`config.mk`:
```
export PLATFORM = asap7
export DESIGN_NAME = store_narrow_rmw_flat
export DESIGN_NICKNAME = d
export VERILOG_FILES = /design/src/rtl/legv8_mem_pkg.sv /design/src/rtl/store_narrow_rmw_if.sv /design/src/rtl/store_narrow_rmw_lane_merge.sv /design/src/rtl/store_narrow_rmw.sv /design/src/flat_wrapper.sv
export SDC_FILE = /design/constraint.sdc
export NUM_CORES = 1
export LEC_CHECK = 0
export BUFFER_PORTS_ARGS = -buffer_cell BUFx2_ASAP7_75t_R
export CAP_MARGIN = 20
export CORE_MARGIN = 2
export CORE_UTILIZATION = 55
export CORNER = TC
export CTS_BUF_LIST = BUFx4_ASAP7_75t_R
export DETAILED_ROUTE_END_ITERATION = 12
export GPL_ROUTABILITY_DRIVEN = 0
export PLACE_DENSITY = 0.88
export REMOVE_ABC_BUFFERS = 1
export SYNTH_ARGS = -nofsm -noshare
export SYNTH_HDL_FRONTEND = slang
export SYNTH_HIERARCHICAL = 1
export SYNTH_MINIMUM_KEEP_SIZE = 0
export SYNTH_SLANG_ARGS = --single-unit
```
`constraint.sdc`:
```
# times in ps, capacitances in fF
create_clock -name clk -period 385 [get_ports clk]
set_clock_uncertainty 20 [all_clocks]
set_input_delay 38.5 -clock clk [delete_from_list [all_inputs] [get_ports clk]]
set_output_delay 38.5 -clock clk [all_outputs]
set_load 2 [all_outputs]
```
`src/rtl/legv8_mem_pkg.sv`:
```
`default_nettype none
// ============================================================================
// Module : legv8_mem_pkg
// Brief  : Store-size encodings, store FSM states and lane helpers for the
//          LEGv8 data-memory store path.
// Rev    : 1.0
// ============================================================================
package legv8_mem_pkg;

    localparam logic [1:0] SZ_B = 2'b00;
    localparam logic [1:0] SZ_H = 2'b01;
    localparam logic [1:0] SZ_W = 2'b10;
    localparam logic [1:0] SZ_D = 2'b11;

    localparam int DW_BYTES = 8;

    typedef enum logic [2:0] {
        ST_IDLE    = 3'd0,
        ST_RD_REQ  = 3'd1,
        ST_RD_WAIT = 3'd2,
        ST_WRITE   = 3'd3,
        ST_DONE    = 3'd4
    } state_t;

    // Lanes covered by a store of the given size, starting at lane 0.
    function automatic logic [7:0] size_lanes(input logic [1:0] size);
        case (size)
            SZ_B:    return 8'h01;
            SZ_H:    return 8'h03;
            SZ_W:    return 8'h0F;
            default: return 8'hFF;
        endcase
    endfunction

    // Address bits that must be zero for a naturally aligned store.
    function automatic logic [2:0] size_low_mask(input logic [1:0] size);
        case (size)
            SZ_B:    return 3'b000;
            SZ_H:    return 3'b001;
            SZ_W:    return 3'b011;
            default: return 3'b111;
        endcase
    endfunction

endpackage
`default_nettype wire

```
`src/rtl/store_narrow_rmw_if.sv`:
```
`default_nettype none
// ============================================================================
// Module : store_narrow_rmw_if
// Brief  : Request and data-memory bundle for the store width narrower.
// Rev    : 1.0
// ============================================================================
interface store_narrow_rmw_if #(
    parameter int ADDR_W = 64
);
    logic              req_valid;
    logic              req_ready;
    logic [ADDR_W-1:0] req_addr;
    logic [63:0]       req_data;
    logic [1:0]        req_size;
    logic [ADDR_W-1:0] mem_addr;
    logic              mem_rd;
    logic              mem_rvalid;
    logic [63:0]       mem_rdata;
    logic              mem_wr;
    logic [63:0]       mem_wdata;
    logic              done;
    logic              misalign_err;

    // Environment side: issues requests and answers memory reads.
    modport master (
        output req_valid, req_addr, req_data, req_size, mem_rvalid, mem_rdata,
        input  req_ready, mem_addr, mem_rd, mem_wr, mem_wdata, done, misalign_err
    );

    // Store block side.
    modport slave (
        input  req_valid, req_addr, req_data, req_size, mem_rvalid, mem_rdata,
        output req_ready, mem_addr, mem_rd, mem_wr, mem_wdata, done, misalign_err
    );
endinterface
`default_nettype wire

```
`src/rtl/store_narrow_rmw_lane_merge.sv`:
```
`default_nettype none
// ============================================================================
// Module : store_lane_merge
// Brief  : Combinational little-endian byte-lane merge of narrowed store data
//          into an existing doubleword.
// Rev    : 1.0
// ============================================================================
module store_lane_merge
    import legv8_mem_pkg::*;
(
    input  wire logic [63:0] old_i,
    input  wire logic [63:0] new_i,
    input  wire logic [1:0]  size_i,
    input  wire logic [2:0]  offset_i,
    output logic      [63:0] merged_o,
    output logic      [7:0]  mask_o
);
    logic [63:0] shifted;
    logic [63:0] byte_mask;

    // Source bits above the store width land in masked-off lanes, giving truncation.
    always_comb begin
        mask_o    = size_lanes(size_i) << offset_i;
        shifted   = new_i << {offset_i, 3'b000};
        byte_mask = '0;
        for (int k = 0; k < DW_BYTES; k++) begin
            byte_mask[8*k +: 8] = {8{mask_o[k]}};
        end
        merged_o  = (old_i & ~byte_mask) | (shifted & byte_mask);
    end
endmodule
`default_nettype wire

```
`src/rtl/store_narrow_rmw.sv`:
```
`default_nettype none
// ============================================================================
// Module : store_narrow_rmw
// Brief  : Store-side width narrower; read-modify-write for byte/half/word
//          stores, direct write for doubleword. Option macro:
//          STORE_NARROW_ALIGN_CHECK_EN (reject misaligned stores).
// Rev    : 1.0
// ============================================================================
module store_narrow_rmw
    import legv8_mem_pkg::*;
#(
    parameter int ADDR_W = 64
) (
    input  wire logic        clk,
    input  wire logic        rst_n,
    store_narrow_rmw_if.slave bus
);
    state_t            state_q, state_d;
    logic [ADDR_W-4:0] addr_hi_q;
    logic [2:0]        offset_q;
    logic [1:0]        size_q;
    logic [63:0]       data_q;
    logic [63:0]       wdata_q;
    logic              err_q;

    logic              accept;
    logic              misalign;
    logic [2:0]        low_mask;
    logic [63:0]       merged;
    logic [7:0]        lane_mask_unused;

    assign accept   = (state_q == ST_IDLE) && bus.req_valid;
    assign low_mask = size_low_mask(bus.req_size);

`ifdef STORE_NARROW_ALIGN_CHECK_EN
    assign misalign = |(bus.req_addr[2:0] & low_mask);
`else
    assign misalign = 1'b0;
`endif

    store_lane_merge u_merge (
        .old_i    (bus.mem_rdata),
        .new_i    (data_q),
        .size_i   (size_q),
        .offset_i (offset_q),
        .merged_o (merged),
        .mask_o   (lane_mask_unused)
    );

    always_ff @(posedge clk or negedge rst_n) begin
        if (!rst_n) begin
            state_q <= ST_IDLE;
        end else begin
            state_q <= state_d;
        end
    end

    always_comb begin
        state_d = state_q;
        case (state_q)
            ST_IDLE: begin
                if (bus.req_valid) begin
                    // A rejected request still passes through DONE so req_ready drops for a cycle.
                    if (misalign)                  state_d = ST_DONE;
                    else if (bus.req_size == SZ_D) state_d = ST_WRITE;
                    else                           state_d = ST_RD_REQ;
                end
            end
            ST_RD_REQ:  state_d = ST_RD_WAIT;
            ST_RD_WAIT: if (bus.mem_rvalid) state_d = ST_WRITE;
            ST_WRITE:   state_d = ST_DONE;
            ST_DONE:    state_d = ST_IDLE;
            default:    state_d = ST_IDLE;
        endcase
    end

    always_comb begin
        bus.req_ready = (state_q == ST_IDLE);
        bus.mem_rd    = (state_q == ST_RD_REQ);
        bus.mem_wr    = (state_q == ST_WRITE);
        bus.done      = (state_q == ST_DONE) && !err_q;
`ifdef STORE_NARROW_ALIGN_CHECK_EN
        bus.misalign_err = (state_q == ST_DONE) && err_q;
`else
        bus.misalign_err = 1'b0;
`endif
        bus.mem_addr  = {addr_hi_q, 3'b000};
        bus.mem_wdata = wdata_q;
    end

    always_ff @(posedge clk or negedge rst_n) begin
        if (!rst_n) begin
            addr_hi_q <= '0;
            offset_q  <= '0;
            size_q    <= SZ_B;
            data_q    <= '0;
            wdata_q   <= '0;
            err_q     <= 1'b0;
        end else if (accept) begin
            addr_hi_q <= bus.req_addr[ADDR_W-1:3];
            offset_q  <= bus.req_addr[2:0] & ~low_mask;
            size_q    <= bus.req_size;
            data_q    <= bus.req_data;
            err_q     <= misalign;
            if (bus.req_size == SZ_D && !misalign) begin
                wdata_q <= bus.req_data;
            end
        end else if (state_q == ST_RD_WAIT && bus.mem_rvalid) begin
            wdata_q <= merged;
        end
    end
endmodule
`default_nettype wire

```
`src/flat_wrapper.sv`:
```
// flat-port wrapper written by rule: the top's interface ports become plain ports
module store_narrow_rmw_flat import legv8_mem_pkg::*;
#(
    parameter int ADDR_W = 64
)
  (clk, rst_n, bus_req_valid, bus_req_addr, bus_req_data, bus_req_size, bus_mem_rvalid, bus_mem_rdata, bus_req_ready, bus_mem_addr, bus_mem_rd, bus_mem_wr, bus_mem_wdata, bus_done, bus_misalign_err);
  store_narrow_rmw_if #(.ADDR_W(ADDR_W)) bus_i ();
  input  wire logic clk;
  input  wire logic rst_n;
  input wire logic [$bits(bus_i.req_valid)-1:0] bus_req_valid;
  input wire logic [$bits(bus_i.req_addr)-1:0] bus_req_addr;
  input wire logic [$bits(bus_i.req_data)-1:0] bus_req_data;
  input wire logic [$bits(bus_i.req_size)-1:0] bus_req_size;
  input wire logic [$bits(bus_i.mem_rvalid)-1:0] bus_mem_rvalid;
  input wire logic [$bits(bus_i.mem_rdata)-1:0] bus_mem_rdata;
  output wire logic [$bits(bus_i.req_ready)-1:0] bus_req_ready;
  output wire logic [$bits(bus_i.mem_addr)-1:0] bus_mem_addr;
  output wire logic [$bits(bus_i.mem_rd)-1:0] bus_mem_rd;
  output wire logic [$bits(bus_i.mem_wr)-1:0] bus_mem_wr;
  output wire logic [$bits(bus_i.mem_wdata)-1:0] bus_mem_wdata;
  output wire logic [$bits(bus_i.done)-1:0] bus_done;
  output wire logic [$bits(bus_i.misalign_err)-1:0] bus_misalign_err;
  assign bus_i.req_valid = bus_req_valid;
  assign bus_i.req_addr = bus_req_addr;
  assign bus_i.req_data = bus_req_data;
  assign bus_i.req_size = bus_req_size;
  assign bus_i.mem_rvalid = bus_mem_rvalid;
  assign bus_i.mem_rdata = bus_mem_rdata;
  assign bus_req_ready = bus_i.req_ready;
  assign bus_mem_addr = bus_i.mem_addr;
  assign bus_mem_rd = bus_i.mem_rd;
  assign bus_mem_wr = bus_i.mem_wr;
  assign bus_mem_wdata = bus_i.mem_wdata;
  assign bus_done = bus_i.done;
  assign bus_misalign_err = bus_i.misalign_err;
  store_narrow_rmw #(.ADDR_W(ADDR_W)) u_core (.clk(clk), .rst_n(rst_n), .bus(bus_i));
endmodule
```
==> results.cfg, run 1 <==
[power_and_ir_drop]
clkPwrFrac = 0.074
combPwrFrac = 0.654
power.density_nw_per_um2 = 18300
p_int_mw = 2.43
p_sw_mw = 1.72
sw_frac_of_total = 0.413
power.total_mw = 4.15
seqPwrFrac = 0.273
p_leak_nw = 167
ir_drop_mv = 8.45

[die]
die_area_um2 = 464
start_util = 0.561
core_area_um2 = 301
ios = 331
row_count = 64
die_w_um = 21.5
die_h_um = 21.5

[global_routing]
grt_use_total = 0.142
grt_max_degree = 81
grt-ovfl-total = 0
grt_pass1_wl_um = 8290
grt_pass1_vias = 14597

[cts]
cts_sinks = 197
clkTransAtPathRegs_ps = 32
cts_tree = done
ctsHoldBuffers = 309
cts_setup_buffers = 0
htree_levels = 4
cts_buffers = 17
cts_resized = 0
ctsLongestPathBuffers = 2
clockRootBuffer = BUFx4
clock_latency_ps = 80

[cells_and_area]
layout_commonest_cell = BUFx2
layout-drive-gt1-share = 0.494
fillers = 1410
final_cell_mix = BUFx2 (640), AO21x1 (286), INVx1 (208)
nets = 2300
n_antenna_cell = 0
area_growth_syn_to_layout_pct = 33.7

[synth]
syn_area_um2 = 169
yosys_warnings = 34
syn_avg_cell_area_um2 = 0.130
syn-instance-count = 1305

[routing]
drt_wl_total_um = 5600
ant_nets = 0
viasPerCell = 7.18
drt_first_pass_iters = 4
vias = 16084
wire_per_inst_um = 2.50
drt_first_iter_violations = 444
drc = 0

[sta]
hold_violations = 0
fmax_ghz = 2.66
tightest_slew_ps = 202
rsz0062_at_grt = no
setup_slack_ps = 9.24
period_share = 0.976
fin_crit_ps = 376
setup_viol = 0
tns_ps = 0
max_slew_margin = 0.370
slew_viol_final = 0

[setup_path]
crit_required_ps = 438
endpoint_kind = flop
critPathKind = reg2reg
crit_path_max_fanout = 11
start_kind = flop
cp.arrival_ps = 429

[place]
port_buffers = 326
dp_hpwl_um = 3710
place_ws_ps = 23.0

[outcome]
run_status = complete, no violations

[min_path]
hold_path.class = in2reg

[flow_run]
max_cap_viol_count = 0
## path summary, 6_finish.rpt
kind,start,end,slack [ps],cells after the start
min reg2reg,u_core/addr_hi_q[31],u_core/addr_hi_q[31],49,2
min in group asynchronous,rst_n,u_core/bus.mem_wdata[60],19,6
min,bus_req_addr[37],u_core/addr_hi_q[34],4,5
max,u_core/offset_q[0],u_core/bus.mem_wdata[39],9,10
max reg2reg,u_core/offset_q[0],u_core/bus.mem_wdata[39],9,10
max in group asynchronous,rst_n,u_core/addr_hi_q[14],235,6
## layout make-up
type / instances / area [um^2] / share of cell area
multi-input combinational: 796 / 76.4 / 0.338
sequential: 197 / 74.7 / 0.330
timing repair buffer: 673 / 50.3 / 0.222
inverter: 216 / 9.59 / 0.0424
tie: 201 / 8.79 / 0.0389
tap: 128 / 3.73 / 0.0165
clock buffer: 18 / 1.84 / 0.00812
clock inverter: 11 / 0.816 / 0.00361
## stage by stage
step	std cells	util	area (um^2)	hold slack (ps)
after floorplan	1410	-	169	-2.66
after global routing	2240	0.751	226	0.0590
after global placement	1896	0.666	201	32.9
after CTS	2234	0.749	226	0.604
final	2240	0.751	226	3.90
after detailed placement	1896	0.666	201	30.9
## flip-flops by register name, summed over array words and instances (netlist names)
| register | cells |
|---|---|
| u_core/bus.mem_wdata | 64 |
| u_core/data_q | 64 |
| u_core/addr_hi_q | 61 |
| u_core/offset_q | 3 |
| u_core/state_q | 3 |
| u_core/size_q | 2 |
## critical path: stages (launching register included)
cell	delay (ps)
DFFASRHQNx1	71
INVx2	20
BUFx3	32
OR2x2	31
AO22x2	28
AOI21x1	33
INVx4	25
OR2x2	29
AO32x1	31
AO21x1	22
OA21x2	24
## layer usage
layer / track usage / routed length (um)
M2: 0.301 / 1690
M3: 0.284 / 2630
M7: 0 / 0
M4: 0.0708 / 1030
M5: 0.0386 / 253
M6: 0 / 2
## power groups by stage
stage	sequential (mW)	clock (mW)	combinational, mW
global placement	1.14	0	2.57
CTS	1.13	0.300	2.66
global route	1.14	0.316	2.81
floorplan	1.13	0	2.01
detailed placement	1.15	0	2.60
finish	1.13	0.306	2.71
(Power assumes the default switching activity.)
==> run 2, diff against run 1 <==
Settings changed: ABC_AREA from default to 1, PLACE_DENSITY 0.88 to 0.86.
Clock period 385 ps to 365 ps, I/O delays scaled along.
==> run 2 against run 1 <==
The run now ends with negative setup slack unresolved. Sequential cell count unchanged. Sequential share of layout area fell by 7.8 points. Cell count grew 34%. First-iteration DRC count decreased by 5.4%. Final area up 31%. Clock-buffer cell count down 1. Critical path type unchanged. Largest cell class unchanged.
==> results.cfg, run 2 <==
[die]
die_w_um = 23.5
die_area_um2 = 553
core_area_um2 = 373
row_count = 71
ios = 331
start_util = 0.562
die_h_um = 23.5

[power_and_ir_drop]
power.density_nw_per_um2 = 20100
ir_drop_mv = 6.74
p_leak_nw = 212

[setup_path]
start_kind = flop
r2r_slack_ps = -52
critPathKind = reg2reg
endpoint_kind = flop
crit_required_ps = 408
cp.arrival_ps = 460
crit_path_max_fanout = 67

[routing]
drt_first_iter_violations = 420
drc = 0
vias = 19800
wire_per_inst_um = 2.25
drt_wl_total_um = 6760
ant_nets = 0
viasPerCell = 6.59
drt_first_pass_iters = 4

[synth]
yosys_warnings = 34
syn_area_um2 = 210
syn-instance-count = 1693
syn_avg_cell_area_um2 = 0.124

[sta]
tightest_slew_ps = 265
period_share = 1.14
slew_viol_final = 0
tns_ps = -933
fmax_ghz = 2.40
rsz0062_at_grt = yes
hold_violations = 0
max_slew_margin = 0.171
fin_crit_ps = 417
setup_viol = 35
setup_slack_ps = -51.7

[cts]
cts_tree = done
cts_buffers = 17
clock_latency_ps = 84
cts_sinks = 197
htree_levels = 4
clkTransAtPathRegs_ps = 34
ctsLongestPathBuffers = 2
clockRootBuffer = BUFx4

[cells_and_area]
area_growth_syn_to_layout_pct = 41.5
stdcell_count = 3003
final_cell_mix = BUFx2 (963), INVx1 (306), NOR2x1 (216)
layout-drive-gt1-share = 0.452
layout_commonest_cell = BUFx2
nets = 3046
utilization = 0.796
n_antenna_cell = 0
design_area_um2 = 296

[global_routing]
grt_use_total = 0.133
grt_max_degree = 96
grt-ovfl-total = 0
grt_pass1_wl_um = 9530
grt_pass1_vias = 17607

[outcome]
run_status = finished with violations
violations = negative setup slack

[place]
dp.cells = 2317
port_buffers = 326
dp_hpwl_um = 4210
postPlaceCellArea_um2 = 244

[flow_run]
max_cap_viol_count = 0

[min_path]
hold_path.class = in2reg
## run 2: changes by cell type in the layout (fill, tap and decap cells not counted), sizes merged, moves of 9 or more
cell,before,now
BUF,691,1053
NAND2,24,318
NOR2,12,228
OAI21,19,202
AND2,200,44
AO21,286,152
INV,227,332
OA21,85,3
AOI21,2,76
OR3,74,2
AO222,21,0
AO32,11,0
OR2,11,21
AO22,9,0
## run 2: through the flow
| stage | worst slack [ps] | hold slack (ps) | total power [mW] |
|---|---|---|---|
| detailed placement | -1.81 | 38.1 | 5.04 |
| floorplan | -1256 | -4.66 | 4.39 |
| global placement | 2.76 | 37.6 | 4.99 |
| global route | -6.42 | -1.20 | 6.14 |
| finish | -51.7 | 2.32 | 5.95 |
| CTS | 1.69 | -33.6 | 5.72 |
## run 2: power breakdown
| part | switching [mW] | internal, mW |
|---|---|---|
| Combinational | 2.55 | 1.78 |
| Clock | 0.248 | 0.104 |
| Sequential | 0.209 | 1.06 |
| Total | 3.01 | 2.94 |
## run 2: worst paths after layout
kind	start	to	cells past startpoint
min in group asynchronous	rst_n	u_core/data_q[34]	5
hold reg to reg	u_core/bus.mem_wdata[0]	u_core/bus.mem_wdata[0]	3
setup / recovery	u_core/state_q[1]	u_core/bus.mem_wdata[14]	10
setup reg to reg	u_core/state_q[1]	u_core/bus.mem_wdata[14]	10
max in group asynchronous	rst_n	u_core/bus.mem_wdata[4]	5
hold / removal	bus_mem_rdata[34]	u_core/bus.mem_wdata[34]	8
## run 2: critical path: stages (launching register included)
cell,delay [ps]
DFFASRHQNx1,78
BUFx3,27
BUFx3,20
NAND2x2,13
NOR2x2,16
NAND2x2,14
BUFx24,32
OAI21x1,37
BUFx2,30
NAND2x2,11
NAND2x2,14
## run 2: routing by layer
metal / wire length [um] / GRT usage
M7: 0 / 0
M6: 2 / 0
M5: 322 / 0.0403
M4: 1090 / 0.0551
M3: 3370 / 0.277
M2: 1970 / 0.278
## run 2: final cells by class
| class | instances | area (um^2) |
|---|---|---|
| Timing Repair Buffer | 1036 | 79.4 |
| Multi-Input combinational cell | 1076 | 112 |
| Inverter | 319 | 14.2 |
| Clock buffer | 17 | 1.74 |
| Clock inverter | 15 | 1.74 |
| Tie cell | 201 | 8.79 |
| Fill cell | 1491 | 76.2 |
| Tap cell | 142 | 4.14 |
| Sequential cell | 197 | 74.7 |
## run 2: repair_timing
item,CTS,global route
pin swaps,1,5
setup buffers,0,16
endpoints found under the hold margin,248,171
setup endpoints to repair,32,71
hold buffers,472,166
gates resized for setup,2,11
==> run 3, diff against run 2 <==
Settings changed: SETUP_SLACK_MARGIN from default to 50.0.
==> run 3 against run 2 <==
The flow now finishes without violations. Routed wire length increased by 10%. Utilization increased by 2.1 points. Global-route usage increased by 0.58 points. Total power increased by 4.2%. Cell count increased by 0.47%. Worst hold slack improved by 0.34 ps. Register-to-register slack improved by 56 ps. Fmax increased by 16%. Largest cell class unchanged. Highest routed layer is now M7.
==> results.cfg, run 3 (same netlist as run 2, synthesis figures left out) <==
[outcome]
run_status = complete, no violations

[global_routing]
m2_usage = 0.285
global_route.usage.m4 = 0.0570
use_m3 = 0.293
grt_use_total = 0.139
grt_max_degree = 96
grt_pass1_vias = 18169
grt-ovfl-total = 0
grt.busiest_layer = M3
grt_pass1_wl_um = 9920

[power_and_ir_drop]
ir_drop_mv = 7.24
power.density_nw_per_um2 = 20400
power.total_mw = 6.20
p_leak_nw = 225

[routing]
drc = 0
vias = 20690
ant_nets = 0
viasPerCell = 6.86
drt_first_pass_iters = 4
drt_wl_total_um = 7470
wire_per_inst_um = 2.47
drt_first_iter_violations = 429

[cts]
ctsLongestPathBuffers = 2
clkTransAtPathRegs_ps = 33
cts_sinks = 197
cts_tree = done
clockRootBuffer = BUFx4
cts_buffers = 17
htree_levels = 4
clock_latency_ps = 84

[cells_and_area]
final_cell_mix = BUFx2 (943), INVx1 (306), OAI21x1 (202)
nets = 3060
fillers = 1349
design_area_um2 = 304
layout_commonest_cell = BUFx2
n_antenna_cell = 0
utilization = 0.816
area_growth_syn_to_layout_pct = 45.1
stdcell_count = 3017
layout-drive-gt1-share = 0.472

[place]
place_ws_ps = -1.81
postPlaceCellArea_um2 = 244
port_buffers = 326
dp_hpwl_um = 4210
dp.cells = 2317

[min_path]
hold_start = bus_mem_rdata[11]
hold_path.class = in2reg

[die]
die_h_um = 23.5
die_area_um2 = 553
row_count = 71
ios = 331
die_w_um = 23.5
start_util = 0.562
core_area_um2 = 373

[setup_path]
critPathKind = reg2reg
start_kind = flop
r2r-start = u_core/offset_q[0]
crit_path_max_fanout = 12
critPathLaunch = u_core/offset_q[0]
cp.arrival_ps = 406
crit_required_ps = 410
endpoint_kind = flop

[flow_run]
max_cap_viol_count = 0

[sta]
setup_viol = 0
fmax_ghz = 2.78
rsz0062_at_grt = yes
slew_viol_final = 0
max_slew_margin = 0.188
period_share = 0.987
setup_slack_ps = 4.70
hold_violations = 0
tightest_slew_ps = 260
fin_crit_ps = 360
run 3: cell count changes in the layout (fill, tap and decap cells not counted), moves of 2 or more:
cell	delta
BUFx12f	+8
BUFx16f	+2
BUFx2	-20
BUFx3	+2
BUFx4f	+3
BUFx6f	+14
BUFx8	+2
INVx2	-3
INVx3	+2
NAND2x1	-21
NAND2x2	+21
NOR2x1	-29
NOR2x2	+29
run 3: per-layer routing:
metal	vias to the layer above	routed length, um
M2	10708	2070
M6	2	2
M5	8	441
M1	7280	-
M4	369	1220
M3	2323	3730
M7	-	4
run 3: path summary, 6_finish.rpt:
| kind | slack, ps | depth (start not counted) | end |
|---|---|---|---|
| worst min register to register | 53 | 3 | u_core/bus.mem_wdata[0] |
| worst max-delay path | 5 | 13 | u_core/bus.mem_wdata[36] |
| max in group asynchronous | 210 | 5 | u_core/bus.mem_wdata[54] |
| worst min-delay path | 3 | 7 | u_core/bus.mem_wdata[11] |
| worst max register to register | 5 | 13 | u_core/bus.mem_wdata[36] |
| min in group asynchronous | 7 | 5 | u_core/data_q[34] |
run 3: worst max-delay path, stage by stage (launching register included):
cell,delay [ps]
DFFASRHQNx1,70
INVx3,13
BUFx3,26
INVx2,16
BUFx6f,28
NAND2x1,22
OAI21x1,21
NOR2x1,15
NOR2x1,18
OAI21x1,19
OAI21x1,16
OAI21x1,20
NAND2x2,16
NAND2x2,16
run 3: layout make-up:
class / count / area (um^2) / area share
Tap cell: 142 / 4.14 / 0.0136
Clock inverter: 15 / 1.74 / 0.00571
Multi-Input combinational cell: 1076 / 115 / 0.377
Inverter: 319 / 14.3 / 0.0471
Tie cell: 201 / 8.79 / 0.0289
Timing Repair inverter: 1 / 0.0729 / 0.000240
Timing Repair Buffer: 1049 / 83.9 / 0.276
Clock buffer: 17 / 1.74 / 0.00571
Sequential cell: 197 / 74.7 / 0.246
run 3: power breakdown:
part	leakage, nW	switching [mW]	internal, mW
Clock	3.55	0.248	0.105
Combinational	188	2.70	1.87
Sequential	33.3	0.222	1.06
run 3: what timing repair did:
item,in CTS,in global routing
endpoints found under the setup margin,90,135
pin swaps,12,39
hold endpoints to repair,248,135
setup buffers,23,14
resized for setup,61,69
hold buffers,476,143
gates cloned,5,7
run 3: stage by stage:
stage	hold WS, ps	setup TNS (ps)
global route	-0.508	0
floorplan	-4.66	-171635
global placement	37.6	0
finish	2.66	0
detailed placement	38.1	-6.99
CTS	-20.0	0
